[config.mk]
export PLATFORM = ihp-sg13g2
export DESIGN_NAME = vid_pixel_pal
export DESIGN_NICKNAME = d
export VERILOG_FILES = /design/src/rtl/vid_pkg.sv /design/src/rtl/vid_frame_irq.sv /design/src/rtl/vid_pixel_pal.sv
export SDC_FILE = /design/constraint.sdc
export NUM_CORES = 1
export LEC_CHECK = 0
export BUFFER_PORTS_ARGS = -buffer_cell sg13g2_buf_4
export CAP_MARGIN = 30
export CORE_MARGIN = 24
export CORE_UTILIZATION = 66
export CTS_CLUSTER_SIZE = 5
export DETAILED_ROUTE_END_ITERATION = 8
export GPL_TIMING_DRIVEN = 0
export HOLD_SLACK_MARGIN = 0.05
export MAX_ROUTING_LAYER = Metal4
export PLACE_DENSITY_LB_ADDON = 0.3
export SYNTH_ARGS = -nofsm -noshare
export SYNTH_HDL_FRONTEND = slang
export SYNTH_SLANG_ARGS = --single-unit
[constraint.sdc]
create_clock -name pin_clk -period 2.44 [get_ports pin_clk]
set_input_delay 0.366 -clock pin_clk [delete_from_list [all_inputs] [get_ports pin_clk]]
set_output_delay 0.366 -clock pin_clk [all_outputs]
set_load 0.05 [all_outputs]
[src/rtl/vid_pkg.sv]
// Shared register layout, bus addresses and handshake states for the
// pixel/palette/interrupt video back end.
package vid_pkg;

    localparam int PAL_SEL_LSB = 8;
    localparam int IRQ_EN_BIT  = 14;
    localparam int IDX_LSB     = 8;

    localparam logic REG_CTRL = 1'b0;
    localparam logic REG_PAL  = 1'b1;

    typedef enum logic {IDLE, ACK} hs_state_e;

endpackage

[src/rtl/vid_frame_irq.sv]
// Frame interrupt generator: vsync_n falling-edge detector, frame divider
// counter and a pending flag presented as a registered active-low IRQ.
module vid_frame_irq
    import vid_pkg::*;
#(
    parameter int FRAME_DIV = 1
) (
    input  logic pin_clk,
    input  logic pin_rst_n,
    input  logic irq_en,
    input  logic en_clear,
    input  logic vsync_n,
    input  logic irq_ack,
    output logic irq_n
);

    localparam logic [7:0] LAST_CNT = 8'(FRAME_DIV - 1);

    logic       vsync_prev_q, vsync_prev_d;
    logic [7:0] cnt_q, cnt_d;
    logic       pending_q, pending_d;
    logic       irq_n_q, irq_n_d;
    logic       frame_evt;

    always_comb begin
        frame_evt    = vsync_prev_q & ~vsync_n;
        vsync_prev_d = vsync_n;
        irq_n_d      = ~pending_q;

        cnt_d = cnt_q;
        if (en_clear) begin
            cnt_d = 8'd0;
        end else if (frame_evt) begin
            cnt_d = (cnt_q == LAST_CNT) ? 8'd0 : cnt_q + 8'd1;
        end

        // A qualifying frame event overrides a simultaneous acknowledge.
        pending_d = pending_q;
        if (irq_ack || en_clear) begin
            pending_d = 1'b0;
        end
        if (frame_evt && (cnt_q == LAST_CNT) && irq_en) begin
            pending_d = 1'b1;
        end
    end

    always_ff @(posedge pin_clk or negedge pin_rst_n) begin
        if (!pin_rst_n) begin
            vsync_prev_q <= 1'b1;
            cnt_q        <= 8'd0;
            pending_q    <= 1'b0;
            irq_n_q      <= 1'b1;
        end else begin
            vsync_prev_q <= vsync_prev_d;
            cnt_q        <= cnt_d;
            pending_q    <= pending_d;
            irq_n_q      <= irq_n_d;
        end
    end

    assign irq_n = irq_n_q;

endmodule

[src/rtl/vid_pixel_pal.sv]
// Video back end: loadable pixel shifter, flop-based programmable palette with
// a write-handshaked control register, and the frame interrupt generator.
module vid_pixel_pal
    import vid_pkg::*;
#(
    parameter int WORD_W    = 16,
    parameter int BPP       = 2,
    parameter int PAL_BITS  = 4,
    parameter int COLOR_W   = 4,
    parameter int FRAME_DIV = 1
) (
    input  logic               pin_clk,
    input  logic               pin_rst_n,
    input  logic               load,
    input  logic [WORD_W-1:0]  vdata,
    input  logic               vsync_n,
    input  logic               reg_wr,
    input  logic               reg_addr,
    input  logic [15:0]        reg_wdata,
    output logic               reg_rply,
    input  logic               irq_ack,
    output logic [COLOR_W-1:0] rgb,
    output logic               mono,
    output logic               irq_n
);

    localparam int IDX_W    = PAL_BITS + BPP;
    localparam int N_ENT    = 1 << IDX_W;
    localparam int PIX_MASK = (1 << BPP) - 1;

    logic [WORD_W-1:0]   sh_q, sh_d;
    logic [BPP-1:0]      pix;
    logic [COLOR_W-1:0]  pal_q [N_ENT];
    logic [COLOR_W-1:0]  pal_d [N_ENT];
    logic [PAL_BITS-1:0] pal_sel_q, pal_sel_d;
    logic                irq_en_q, irq_en_d;
    hs_state_e           state_q, state_d;
    logic [COLOR_W-1:0]  rgb_q, rgb_d;
    logic                mono_q, mono_d;
    logic                wr_fire;
    logic                en_clear;
    logic [IDX_W-1:0]    wr_idx;
    logic                unused_wdata;

    assign pix          = sh_q[BPP-1:0];
    assign wr_idx       = reg_wdata[IDX_LSB +: IDX_W];
    assign unused_wdata = ^reg_wdata;

    always_comb begin
        sh_d = load ? vdata : {{BPP{1'b1}}, sh_q[WORD_W-1:BPP]};

        // The register write happens only on the IDLE->ACK transition, so a
        // long strobe still produces exactly one write.
        state_d = state_q;
        wr_fire = 1'b0;
        case (state_q)
            IDLE: begin
                if (reg_wr) begin
                    state_d = ACK;
                    wr_fire = 1'b1;
                end
            end
            ACK: begin
                if (!reg_wr) begin
                    state_d = IDLE;
                end
            end
            default: state_d = IDLE;
        endcase

        pal_sel_d = pal_sel_q;
        irq_en_d  = irq_en_q;
        en_clear  = 1'b0;
        if (wr_fire && (reg_addr == REG_CTRL)) begin
            pal_sel_d = reg_wdata[PAL_SEL_LSB +: PAL_BITS];
            irq_en_d  = reg_wdata[IRQ_EN_BIT];
            en_clear  = ~reg_wdata[IRQ_EN_BIT];
        end

        pal_d = pal_q;
        if (wr_fire && (reg_addr == REG_PAL)) begin
            pal_d[wr_idx] = reg_wdata[COLOR_W-1:0];
        end

        rgb_d  = pal_q[{pal_sel_q, pix}];
        mono_d = |pix;
    end

    // Each palette entry powers up holding its own pixel code.
    always_ff @(posedge pin_clk or negedge pin_rst_n) begin
        if (!pin_rst_n) begin
            sh_q      <= '1;
            pal_sel_q <= '1;
            irq_en_q  <= 1'b1;
            state_q   <= IDLE;
            rgb_q     <= '0;
            mono_q    <= 1'b0;
            for (int i = 0; i < N_ENT; i++) begin
                pal_q[i] <= COLOR_W'(i & PIX_MASK);
            end
        end else begin
            sh_q      <= sh_d;
            pal_sel_q <= pal_sel_d;
            irq_en_q  <= irq_en_d;
            state_q   <= state_d;
            rgb_q     <= rgb_d;
            mono_q    <= mono_d;
            pal_q     <= pal_d;
        end
    end

    assign reg_rply = (state_q == ACK);
    assign rgb      = rgb_q;
    assign mono     = mono_q;

    vid_frame_irq #(
        .FRAME_DIV (FRAME_DIV)
    ) u_frame_irq (
        .pin_clk   (pin_clk),
        .pin_rst_n (pin_rst_n),
        .irq_en    (irq_en_q),
        .en_clear  (en_clear),
        .vsync_n   (vsync_n),
        .irq_ack   (irq_ack),
        .irq_n     (irq_n)
    );

endmodule

[ihp-sg13g2_excerpts/config.mk]
# Some lines of ihp-sg13g2/config.mk
# The design's config.mk overrides what is set with ?=.
export DONT_USE_CELLS += \
sg13g2_lgcp_1 \
sg13g2_sighold \
sg13g2_slgcp_1 \
sg13g2_dfrbp_2
export CORE_MARGIN ?= 17.5
export PLACE_DENSITY ?= 0.65
export MIN_ROUTING_LAYER    ?= Metal2
export MAX_ROUTING_LAYER    ?= Metal5
[ihp-sg13g2_excerpts/tech.lef]
# Some lines of ihp-sg13g2/lef/sg13g2_tech.lef
LAYER Metal1
  TYPE ROUTING ;
  DIRECTION HORIZONTAL ;
  PITCH 0.42 ;
  WIDTH 0.16 ;
END Metal1
LAYER Metal2
  TYPE ROUTING ;
  DIRECTION VERTICAL ;
  PITCH 0.48 ;
  WIDTH 0.20 ;
END Metal2
LAYER Metal3
  TYPE ROUTING ;
  DIRECTION HORIZONTAL ;
  PITCH 0.42 ;
  WIDTH 0.20 ;
END Metal3
LAYER Metal4
  TYPE ROUTING ;
  DIRECTION VERTICAL ;
  PITCH 0.48 ;
  WIDTH 0.20 ;
END Metal4
LAYER Metal5
  TYPE ROUTING ;
  DIRECTION HORIZONTAL ;
  PITCH 0.42 ;
  WIDTH 0.20 ;
END Metal5
# Some lines of ihp-sg13g2/lef/sg13g2_stdcell.lef
SITE CoreSite
  CLASS CORE ;
  SIZE 0.48 BY 3.78 ;
END CoreSite
[ihp-sg13g2_excerpts/setRC.tcl]
# Some lines of ihp-sg13g2/setRC.tcl
# kohm/um and pF/um, for estimates until the routed wires are extracted.
set_layer_rc -layer Metal2 -resistance 2.53519E-03 -capacitance 1.69121E-04
set_layer_rc -layer Metal3 -resistance 1.54329E-03 -capacitance 1.82832E-04
set_layer_rc -layer Metal4 -resistance 6.31424E-04 -capacitance 1.66454E-04
set_layer_rc -layer Metal5 -resistance 6.84051E-04 -capacitance 8.57431E-05
set_wire_rc -signal -resistance 2.07259E-03 -capacitance 1.73072E-04
set_wire_rc -clock -resistance 2.48603E-03 -capacitance 1.44812E-04
[ihp-sg13g2_excerpts/cells.lib]
/* Excerpt of the cell library that the flow read, with its values unchanged. It holds, for a
   selection of cell families, the type with the most total area after synthesis of the first run.
   Some cells of the worst setup path after synthesis of the first run are included. Some of that
   path's arcs have their delay table, with only the index points near the path's slews and loads.
   Other cells, attributes and tables are omitted. */
/* ihp-sg13g2/lib/sg13g2_stdcell_typ_1p20V_25C.lib */
library (sg13g2_stdcell_typ_1p20V_25C) {
  delay_model : table_lookup;
  capacitive_load_unit (1,pf);
  leakage_power_unit : "1pW";
  time_unit : "1ns";
  voltage_unit : "1V";
  nom_temperature : 25;
  nom_voltage : 1.2;
  operating_conditions (sg13g2_stdcell_typ_1p20V_25C) {
    process : 1;
    temperature : 25;
    voltage : 1.2;
  }
  lu_table_template (TIMING_DELAY_7x7ds1) {
    variable_1 : input_net_transition;
    variable_2 : total_output_net_capacitance;
  }
  cell (sg13g2_buf_4) {
    area : 14.5152;
    pin (X) {
      direction : "output";
      function : "A";
      timing () {
        related_pin : "A";
        timing_sense : positive_unate;
        timing_type : combinational;
        cell_fall (TIMING_DELAY_7x7ds1) {
          index_1 ("0.0186, 0.0966, 0.174");
          index_2 ("0.001, 0.0936, 0.156");
          values ( \
            "0.0624446, 0.126646, 0.162059", \
            "0.0998451, 0.165055, 0.200625", \
            "0.124525, 0.191821, 0.227359" \
          );
        }
      }
    }
    pin (A) {
      direction : "input";
      capacitance : 0.00370215;
    }
  }
  cell (sg13g2_dfrbpq_1) {
    area : 48.9888;
    cell_leakage_power : 510.516;
    pin (Q) {
      direction : "output";
      function : "IQ";
    }
    pin (CLK) {
      direction : "input";
      capacitance : 0.00276968;
    }
    pin (D) {
      direction : "input";
      capacitance : 0.00141962;
    }
    pin (RESET_B) {
      direction : "input";
      capacitance : 0.00508666;
    }
    ff (IQ,IQN) {
      clear : "RESET_B'";
      clocked_on : "CLK";
      next_state : "D";
    }
  }
  cell (sg13g2_mux2_1) {
    area : 18.144;
    cell_leakage_power : 246.339;
    pin (X) {
      direction : "output";
      function : "(!S*A0)+(S*A1)";
    }
    pin (A0) {
      direction : "input";
      capacitance : 0.00278055;
    }
    pin (A1) {
      direction : "input";
      capacitance : 0.00288461;
    }
    pin (S) {
      direction : "input";
      capacitance : 0.00505031;
    }
  }
  cell (sg13g2_nand2_1) {
    area : 7.2576;
    cell_leakage_power : 81.2456;
    pin (Y) {
      direction : "output";
      function : "!(A*B)";
    }
    pin (A) {
      direction : "input";
      capacitance : 0.00288593;
    }
    pin (B) {
      direction : "input";
      capacitance : 0.00297812;
    }
  }
  cell (sg13g2_nand3b_1) {
    area : 12.7008;
    pin (Y) {
      direction : "output";
      function : "!(!A_N*B*C)";
      timing () {
        related_pin : "C";
        timing_sense : negative_unate;
        timing_type : combinational;
        cell_fall (TIMING_DELAY_7x7ds1) {
          index_1 ("0.0186, 0.0966");
          index_2 ("0.001, 0.0234, 0.039");
          values ( \
            "0.0602347, 0.196311, 0.289526", \
            "0.0852217, 0.226951, 0.320666" \
          );
        }
      }
    }
    pin (A_N) {
      direction : "input";
      capacitance : 0.00222256;
    }
    pin (B) {
      direction : "input";
      capacitance : 0.00297309;
    }
    pin (C) {
      direction : "input";
      capacitance : 0.00298984;
    }
  }
  cell (sg13g2_nor2_2) {
    area : 10.8864;
    pin (Y) {
      direction : "output";
      function : "!(A+B)";
      timing () {
        related_pin : "A";
        timing_sense : negative_unate;
        timing_type : combinational;
        cell_rise (TIMING_DELAY_7x7ds1) {
          index_1 ("0.0186, 0.0966");
          index_2 ("0.001, 0.0234, 0.039");
          values ( \
            "0.0393946, 0.106203, 0.15156", \
            "0.0627281, 0.136898, 0.183051" \
          );
        }
      }
    }
    pin (A) {
      direction : "input";
      capacitance : 0.00580332;
    }
    pin (B) {
      direction : "input";
      capacitance : 0.00560432;
    }
  }
  cell (sg13g2_o21ai_1) {
    area : 9.072;
    cell_leakage_power : 126.64;
    pin (Y) {
      direction : "output";
      function : "!((A1+A2)*B1)";
    }
    pin (A1) {
      direction : "input";
      capacitance : 0.00337155;
    }
    pin (A2) {
      direction : "input";
      capacitance : 0.0033406;
    }
    pin (B1) {
      direction : "input";
      capacitance : 0.00320963;
    }
  }
  cell (sg13g2_or3_1) {
    area : 12.7008;
    pin (X) {
      direction : "output";
      function : "(A+B+C)";
      timing () {
        related_pin : "B";
        timing_sense : positive_unate;
        timing_type : combinational;
        cell_fall (TIMING_DELAY_7x7ds1) {
          index_1 ("0.0186, 0.0966, 0.174");
          index_2 ("0.001, 0.0234");
          values ( \
            "0.128107, 0.203094", \
            "0.156272, 0.231527", \
            "0.177169, 0.254006" \
          );
        }
      }
    }
    pin (A) {
      direction : "input";
      capacitance : 0.00259423;
    }
    pin (B) {
      direction : "input";
      capacitance : 0.00252763;
    }
    pin (C) {
      direction : "input";
      capacitance : 0.00240308;
    }
  }
}
Yosys cells after proc, flatten, opt, wreduce, memory -nomap -nowiden
Index checks and enable logic that the tools add are counted.
{"block": "classes", "addsub": 1, "n_lt_le_gt_ge": 3, "n_mux": 15, "bitwise": 7, "reduce_logical": 10}
{"cell": "256-bit bitwise mux", "count": 1}
{"cell": "4-bit binary-select mux with 6-bit select", "count": 1}
{"cell": "4-bit demux with 6-bit select", "count": 1}
{"cell": "8-bit two-way mux", "count": 3}
{"cell": "16-bit two-way mux", "count": 1}
{"cell": "7-bit >= comparator, second input constant", "count": 2}
{"cell": "6-bit inverter with 7-bit output", "count": 2}
{"cell": "4-bit two-way mux", "count": 3}
{"cell": "8-bit by 1-bit adder with 8-bit output, second input constant", "count": 1}
{"cell": "8-bit zero test", "count": 1}
{"cell": "7-bit by 1-bit less-than comparator with 1-bit output, second input constant", "count": 1}
{"cell": "1-bit logical AND", "count": 5}
{"cell": "1-bit two-way mux", "count": 5}
{"cell": "1-bit inverter", "count": 4}
{"cell": "2-bit nonzero test", "count": 2}
{"cell": "2-bit OR reduction", "count": 1}
{"cell": "1-bit bitwise AND", "count": 1}
{"cell": "1-bit logical OR", "count": 1}
{"block": "totals", "register_bits": 294, "in_bits": 39, "out_inout_bits": 7, "elab_cells": 110}

Logic depth before layout (Yosys ltp)
Gate-level depths: netlist of the first run.
{"block": "depth", "depth_word": 7, "mapped_depth": 8, "mapped_depth_nobuf": 5}

By module
From an unflattened synthesis of the first run, not the netlist that was laid out.
{"block": "unflattened", "hier_cells": 1053, "hier_area_um2": 25094.4}
{"module": "vid_pixel_pal", "instances": 1, "cells_each": 1002, "area_each_um2": 24179.9, "seq_area_each_um2": 13863.8}
{"module": "vid_frame_irq", "instances": 1, "cells_each": 51, "area_each_um2": 914.5, "seq_area_each_um2": 538.9}

Least setup slack after synthesis of the first run
Ideal clock, no wire load.
{"block": "synth_timing", "kind": "input-to-reg", "startpoint": "input reg_wr", "endpoint": "register pal_q[14] in the netlist's numbering", "setup_ns": 0.122, "arrival_ns": 1.160, "required_time_ns": 2.318, "setup_slack_ns": 1.158, "cell_stages": 7, "n_path_buf": 3, "cell_sequence": "nand3b_1 buf_4 buf_8 or3_1 buf_2 nor2_2 mux2_1"}
{"block": "synth_between", "elab_chain_len": 3}
{"element": "start: declaration", "line_no": "vid_pixel_pal.sv:17", "source": "input logic reg_wr,"}
{"element": "1-bit two-way mux", "line_no": "vid_pixel_pal.sv:58", "source": "if (reg_wr) begin"}
{"element": "1-bit two-way mux", "line_no": "vid_pixel_pal.sv:56", "source": "case (state_q)"}
{"element": "1-bit logical AND", "line_no": "vid_pixel_pal.sv:81", "source": "if (wr_fire && (reg_addr == REG_PAL)) begin"}
{"element": "end signal: indexed assignment", "line_no": "vid_pixel_pal.sv:99", "source": "pal_q[i] <= COLOR_W'(i & PIX_MASK);"}
{"element": "end signal: assignment", "line_no": "vid_pixel_pal.sv:108", "source": "pal_q <= pal_d;"}
{"element": "end: declaration", "line_no": "vid_pixel_pal.sv:33", "source": "logic [COLOR_W-1:0] pal_q [N_ENT];"}
Every way passes these cells.
A chain may end at the register's enable or synchronous reset.

Worst setup path after layout of the first run
{"block": "layout_timing", "startpoint": "register sh_q[0]", "endpoint": "register rgb_q[2] (netlist: rgb[2])"}
{"block": "layout_between", "elab_chain_len": 4}
{"element": "start: declaration", "line_no": "vid_pixel_pal.sv:31", "source": "logic [WORD_W-1:0] sh_q, sh_d;"}
{"element": "start signal: assignment", "line_no": "vid_pixel_pal.sv:92", "source": "sh_q <= '1;"}
{"element": "start signal: assignment", "line_no": "vid_pixel_pal.sv:102", "source": "sh_q <= sh_d;"}
{"element": "6-bit inverter with 7-bit output (implied by the code)", "line_no": "vid_pixel_pal.sv:85", "source": "rgb_d = pal_q[{pal_sel_q, pix}];"}
{"element": "4-bit binary-select mux with 6-bit select", "line_no": "vid_pixel_pal.sv:85"}
{"element": "4-bit two-way mux (implied by the code) (2 in a row)", "line_no": "vid_pixel_pal.sv:85"}
{"element": "via rgb_d[2]", "line_no": "vid_pixel_pal.sv:38", "source": "logic [COLOR_W-1:0] rgb_q, rgb_d;"}
{"element": "end signal: assignment", "line_no": "vid_pixel_pal.sv:106", "source": "rgb_q <= rgb_d;"}
{"element": "end: declaration", "line_no": "vid_pixel_pal.sv:38"}
The timed path passes the listed nets, and every way through them passes these cells. The select of a mux whose other input is x is not followed.

Use of the excerpt's cells after synthesis of the first run
{"lib_cell": "dfrbpq_1", "count": 294, "area_um2": 14402.7}
{"lib_cell": "mux2_1", "count": 214, "area_um2": 3882.8}
{"lib_cell": "o21ai_1", "count": 66, "area_um2": 598.8}
{"lib_cell": "nand2_1", "count": 70, "area_um2": 508.0}
{"lib_cell": "nor2_2", "count": 39, "area_um2": 424.6}
{"lib_cell": "buf_4", "count": 10, "area_um2": 145.2}
{"lib_cell": "or3_1", "count": 7, "area_um2": 88.9}
{"lib_cell": "nand3b_1", "count": 4, "area_um2": 50.8}
{"lib_cell": "types not in the excerpt (24)", "count": 338, "area_um2": 5040.3}
{"lib_cell": "all cells", "count": 1042, "area_um2": 25142.0}

Worst setup path after synthesis of the first run, arc by arc
Ideal clock, no wire load.
{"block": "synth_launch", "kind": "input-to-reg", "port_arrival_ns": 0.3660}
{"lib_cell": "nand3b_1", "pins": "C->Y", "edge_in_out": "rise->fall", "in_slew_ns": 0.0000, "fanout": 1, "load_cap_pF": 0.0036, "cell_delay_ns": 0.0696}
{"lib_cell": "buf_4", "pins": "A->X", "edge_in_out": "fall->fall", "in_slew_ns": 0.0598, "fanout": 7, "load_cap_pF": 0.0291, "cell_delay_ns": 0.1018}
{"lib_cell": "buf_8", "pins": "A->X", "edge_in_out": "fall->fall", "in_slew_ns": 0.0380, "fanout": 10, "load_cap_pF": 0.0441, "cell_delay_ns": 0.0875}
{"lib_cell": "or3_1", "pins": "B->X", "edge_in_out": "fall->fall", "in_slew_ns": 0.0325, "fanout": 1, "load_cap_pF": 0.0026, "cell_delay_ns": 0.1384}
{"lib_cell": "buf_2", "pins": "A->X", "edge_in_out": "fall->fall", "in_slew_ns": 0.0337, "fanout": 5, "load_cap_pF": 0.0288, "cell_delay_ns": 0.1057}
{"lib_cell": "nor2_2", "pins": "A->Y", "edge_in_out": "fall->rise", "in_slew_ns": 0.0563, "fanout": 4, "load_cap_pF": 0.0204, "cell_delay_ns": 0.1116}
{"lib_cell": "mux2_1", "pins": "S->X", "edge_in_out": "rise->fall", "in_slew_ns": 0.1182, "fanout": 1, "load_cap_pF": 0.0014, "cell_delay_ns": 0.1792}
{"block": "synth_capture", "arrival_ns": 1.1597, "required_time_ns": 2.3177, "setup_slack_ns": 1.1580}

==> metrics.cfg, run 1 <==
[timing]
rsz0062_at_grt=no
drv_fanout=1
fin_crit_sh_pct=93.5
final-hold-violation-count=0
fin_skew_ns=0.00751
worstMarginPinSlew_ns=0.595
fmaxAchievable_ghz=0.438
maxSlewHeadroom_pct=76.3
setup_viol=0
worst_slack_ns=0.158
slew_violations=0
finalCriticalPeriod_ns=2.28

[layout]
final_util_pct=81.6
antenna_cells=0
area_growth_pct=19.6
multi_input_area_um2=9740
final_layout_size_suffix_gt1_share_pct=18.3
num-fill-cells=1093
seq_area_um2=14400
nets=1300

[route]
wl_per_cell_um=46.0
totalWireLength_um=58200
drt_iter0_markers=815
routed_via_density=7.76
antenna_left=0
wl_metal3_um=26100
via_count=9812
wl_metal4_um=5000
drc=0
firstDrtPassIters=7
wl_metal2_um=27100

[yosys]
synth_seq_cells=294
avgSynthCellArea_um2=24.1
synthTopCellsByArea=dfrbpq_1 57%, mux2_1 15%, mux4_1 9.9%
yosysTopAreaCellShare_pct=57.3
syn_nets=1081
yosys_warnings=1
netlist_area_um2=25100
synth_cell_type_count=32
postSynthCellCount=1042
ys_seq_area_share_pct=57.3
synth_ff_type=dfrbpq_1
post-synth-top-area-cell=dfrbpq_1

[clocking]
clk_path_buf_depth=3
path_clk_slew_ns=0.02
htree_levels=4
cts_buffers=76
cts_setup_buffers=0
insertion_delay_ns=0.39
cts-root-buf=buf_8
cts_tree=done
cts.sinks=294

[worst_setup_path]
critical_path_class=flop to flop
cp-end-kind=flop
crit_path_start=sh_q[0]
critPathRequiredTime_ns=2.67
cp-start-kind=flop
reg2reg_from=sh_q[0]
critPathMaxFanout=8
worstPathArrival_ns=2.51

[place]
io_buffer_count=31
dp_hpwl_um=40500
dp_slack_ns=-0.375
gp_congestion=0.672

[grt]
grt_start_max_net_pins=17
track_usage_pct=18.0
grt_pass1_wl_um=84400
antenna_found_initial=0
grt_pass1_vias=10141
grt_overflow=0

[status]
violations=max-fanout violations
status=complete, but fails checks

[flow_run]
cap_violations=0

[die]
num_rows=50
taps=0
die_y_um=243
chipWidth_um=243
core-area_um2=36800
pin_count=46
dieArea_um2=59100
start_util_pct=68.3

[hold_path]
worstHoldStart=vdata[15]
worstHoldPathType=input pin to flop

[power]
ir_drop_v=0.00672
leakage_nw=718
power_density_nw_per_um2=497

-- per-layer routing --
layer	vias up	share of wire [%]	track usage, %
Metal5	-	0	-
Metal4	0	8.6	1.40
Metal3	515	45	20.6
Metal2	4819	47	31.3
Metal1	4478	-	-
-- what timing repair did --
item / 4_1_cts / 5_1_grt
gates resized for setup: 2 / 2
endpoints found under the setup margin: 2 / 2
hold buffers: 0 / 1
hold endpoints to repair: 0 / 1
-- report_power, final --
group | total, mW | internal [mW] | switching (mW)
Sequential | 7.03 | 6.92 | 0.112
Combinational | 1.27 | 0.639 | 0.636
Clock | 6.62 | 4.78 | 1.84
-- worst max-delay path: stages, from the launching register on --
cell and delay (ns):
dfrbpq_1 0.18, buf_8 0.09, buf_1 0.31, buf_8 0.17, buf_1 0.19, buf_2 0.19, buf_2 0.24, mux4_1 0.20
mux4_1 0.24, a22oi_1 0.14, nand3_1 0.18
-- path summary, 6_finish.rpt --
check / end / slack [ns] / cells after the start
min in group asynchronous: pal_q[242] / 0.64 / 3
worst min-delay path: sh_q[15] / 0.11 / 2
worst max-delay path: rgb[2] / 0.16 / 10
worst min register to register: u_frame_irq.irq_n / 0.21 / 0
worst max register to register: rgb[2] / 0.16 / 10
max in group asynchronous: pal_q[196] / 0.91 / 6
-- stage by stage --
| step | hold slack [ns] | setup TNS (ns) | instances | total power, mW | instance area [um^2] |
|---|---|---|---|---|---|
| after CTS | 0.0541 | 0 | 1264 | 14.9 | 30000 |
| after global routing | 0.0716 | 0 | 1265 | 15.2 | 30100 |
| after floorplan | 0.193 | 0 | 1042 | 7.84 | 25100 |
| after detailed placement | 0.202 | -0.383 | 1182 | 8.30 | 26400 |
| final | 0.105 | 0 | 1265 | 14.9 | 30100 |
| after global placement | 0.200 | -0.0214 | 1073 | 8.20 | 25600 |
-- state kept, by name (all words and copies together), names as in the netlist --
register	count
rgb	4
u_frame_irq.irq_n	1
pal_q	256
mono	1
irq_en_q	1
reg_rply	1
pal_sel_q	4
u_frame_irq.cnt_q	8
u_frame_irq.pending_q	1
u_frame_irq.vsync_prev_q	1
sh_q	16
-- cell usage after synthesis (3+ instances only) --
| library cell | instances |
|---|---|
| buf_2 | 27 |
| o21ai_1 | 66 |
| buf_4 | 10 |
| nor2_1 | 44 |
| mux4_1 | 65 |
| nor3_2 | 7 |
| a21o_1 | 3 |
| buf_8 | 8 |
| nand2b_1 | 11 |
| nor2b_1 | 11 |
| mux2_1 | 214 |
| or3_1 | 7 |
| nand2_1 | 70 |
| a22oi_1 | 3 |
| xor2_1 | 6 |
| buf_1 | 37 |
| dfrbpq_1 | 294 |
| and2_1 | 7 |
| nand2_2 | 22 |
| nand4_1 | 6 |
| a21oi_1 | 35 |
| nor2_2 | 39 |
| nand3b_1 | 4 |
| inv_1 | 27 |
| a221oi_1 | 3 |
| nand3_1 | 6 |
-- placed cells by master (no fill, tap or decap), types with 4 or more instances in the layout --
cell type | synthesis | layout
o21ai_1 | 66 | 66
dfrbpq_1 | 294 | 294
nor2_1 | 44 | 44
mux4_1 | 65 | 65
buf_16 | 0 | 80
and2_1 | 7 | 7
or3_1 | 7 | 7
nand3_1 | 6 | 6
nor3_2 | 7 | 7
buf_8 | 8 | 9
mux2_1 | 214 | 214
nand2b_1 | 11 | 11
nand4_1 | 6 | 6
xor2_1 | 6 | 6
a21oi_1 | 35 | 35
nand3b_1 | 4 | 4
buf_2 | 27 | 31
nand2_2 | 22 | 22
buf_4 | 10 | 41
nor2_2 | 39 | 39
nor2b_1 | 11 | 11
nand2_1 | 70 | 70
inv_1 | 27 | 28
buf_1 | 37 | 142
-- layout make-up --
cell class / count / area share (%)
sequential: 294 / 47.9
clock inverter: 1 / 0.0181
timing repair buffer: 141 / 4.21
clock buffer: 81 / 12.1
inverter: 28 / 0.513
buffer: 82 / 2.82
multi-input combinational: 638 / 32.4
-- cells by family after synthesis --
kind of cell              Yosys count  synth area share (%)
AOI/OAI and AO/OA                 110                  4.10
xor gates and xnor gates            8                 0.462
buffers and inverters             110                  3.98
muxes                             279                  25.3
and+or+nand+nor                   241                  8.88
DFF                               294                  57.3
Power figures use the tool's default switching activity.
==> inputs of run 2 (changes only) <==
- CORE_MARGIN: 24 -> default
- CORE_UTILIZATION: 66 -> 61
- PLACE_DENSITY: default -> 0.82
- PLACE_DENSITY_LB_ADDON: 0.3 -> default
- clock period: 2.44 -> 2.24 ns (I/O delays scaled with it)
==> run 2 against run 1 <==
Compared with the run above: the flow still finishes with violations (max-fanout violations); clock skew fell by 0.0036 ns; clock power rose by 8.9%; largest cell class unchanged; highest routed layer unchanged; sequential share of layout area fell by 0.084 points; clock-buffer cell count did not move; worst setup slack got worse by 0.11 ns; utilization fell by 7.4 points; cell count rose by 0.16%; combinational power rose by 9%.
==> metrics.cfg, run 2 (same netlist as run 1, synthesis figures left out) <==
[status]
status=complete, but fails checks
violations=max-fanout violations

[clocking]
clk_path_buf_depth=3
htree_levels=4
path_clk_slew_ns=0.02
cts.sinks=294
insertion_delay_ns=0.39
cts_setup_buffers=0
cts_buffers=76
cts_tree=done
cts-root-buf=buf_8

[place]
io_buffer_count=31
gp_congestion=0.620
dp_slack_ns=-0.500
dp_hpwl_um=40500

[layout]
top_register=pal_q
final_layout_size_suffix_gt1_share_pct=18.5
mostFrequentLayoutCell=dfrbpq_1
nets=1302
largest_register_ff_count=256
antenna_cells=0
area_growth_pct=19.8
top_regs=pal_q: 256 flops, sh_q: 16 flops, u_frame_irq.cnt_q: 8 flops
final_cell_mix=294 x dfrbpq_1, 214 x mux2_1, 138 x buf_1

[power]
leakage_nw=940
total_power_mw=16.2
power_density_nw_per_um2=539
ir_drop_v=0.00610

[die]
core-area_um2=40600
num_rows=53
pin_count=46
start_util_pct=62.0
dieArea_um2=56700
chipWidth_um=238
die_y_um=238
taps=0

[timing]
fmaxAchievable_ghz=0.457
final-hold-violation-count=0
worstMarginPinSlew_ns=0.561
rsz0062_at_grt=no
finalCriticalPeriod_ns=2.19
worst_slack_ns=0.0509
slew_violations=0
maxSlewHeadroom_pct=77.6
fin_crit_sh_pct=97.7
setup_viol=0
drv_fanout=1
fin_skew_ns=0.00395

[route]
routed_via_density=7.53
firstDrtPassIters=5
via_count=9540
wl_metal4_um=3980
drt_iter0_markers=700
totalWireLength_um=56600
drc=0
wl_metal2_um=27200
antenna_left=0
wl_per_cell_um=44.7
wl_metal3_um=25400

[worst_setup_path]
worstPathArrival_ns=2.44
cp-start-kind=flop
critical_path_class=flop to flop
cp-end-kind=flop
critPathRequiredTime_ns=2.49
critPathMaxFanout=8
rrSetupSlack_ns=0.05

[grt]
grt_pass1_wl_um=82500
track_usage_pct=18.0
antenna_found_initial=0
grt_overflow=0
grt_pass1_vias=10042
grt_start_max_net_pins=17

[hold_path]
worstHoldPathType=input pin to flop

[flow_run]
cap_violations=0

-- run 2: cell types whose count changed in the layout (fill, tap and decap cells not counted) --
cell / change
buf_2: +2
dlygate4sd3_1: +3
buf_1: -4
buf_4: +1
-- run 2: critical path, cell delays in order, from the launching register on --
cell and delay, ns:
dfrbpq_1 0.18, buf_8 0.09, buf_1 0.29, buf_8 0.16
buf_1 0.21, buf_2 0.20, buf_2 0.20, mux4_1 0.20
mux4_1 0.21, a22oi_1 0.16, nand3_1 0.13
-- run 2: what timing repair did --
| action | 4_1_cts | 5_1_grt |
|---|---|---|
| resized for setup | 5 | 3 |
| hold buffers | 3 | 1 |
| endpoints found under the hold margin | 3 | 1 |
| endpoints found under the setup margin | 4 | 3 |
-- run 2: path summary, 6_finish.rpt --
| kind | cells after the start | end | startpoint |
|---|---|---|---|
| setup / recovery | 10 | rgb[2] | sh_q[0] |
| hold / removal | 2 | pal_sel_q[0] | reg_wdata[8] |
| setup reg to reg | 10 | rgb[2] | sh_q[0] |
| hold reg to reg | 0 | u_frame_irq.irq_n | u_frame_irq.pending_q |
| max in group asynchronous | 5 | pal_q[171] | pin_rst_n |
| min in group asynchronous | 2 | pal_q[39] | pin_rst_n |
-- run 2: final cells by class --
class | count | area [um^2]
plain buffers | 82 | 847
clock buffers | 81 | 3650
clock inverters | 1 | 5.44
fillers | 1446 | 10500
inverters | 28 | 154
multi-input cells | 638 | 9740
flip-flops and latches | 294 | 14400
repair buffers | 143 | 1320
-- run 2: power by group --
| part | internal (mW) | total (mW) | switching, mW |
|---|---|---|---|
| registers | 7.54 | 7.66 | 0.120 |
| logic | 0.698 | 1.38 | 0.681 |
| clock network | 5.20 | 7.21 | 2.00 |
-- run 2: layer usage --
layer,vias to the layer above,part of all wire [%],global-route usage (%)
Metal5,-,0,-
Metal3,428,45,20.6
Metal2,4652,48,31.2
Metal4,0,7.0,1.64
Metal1,4460,-,-
-- run 2: stage by stage --
| step | cell area, um^2 | TNS (ns) | hold WS [ns] | instances | util, % |
|---|---|---|---|---|---|
| floorplan | 25100 | 0 | 0.193 | 1042 | - |
| global placement | 25600 | -34.25 | 0.199 | 1073 | 63.1 |
| detailed placement | 26400 | -1.06 | 0.202 | 1181 | 65.0 |
| CTS | 30100 | 0 | 0.0575 | 1266 | 74.2 |
| global route | 30100 | 0 | 0.101 | 1267 | 74.2 |
| finish | 30100 | 0 | 0.130 | 1267 | 74.2 |
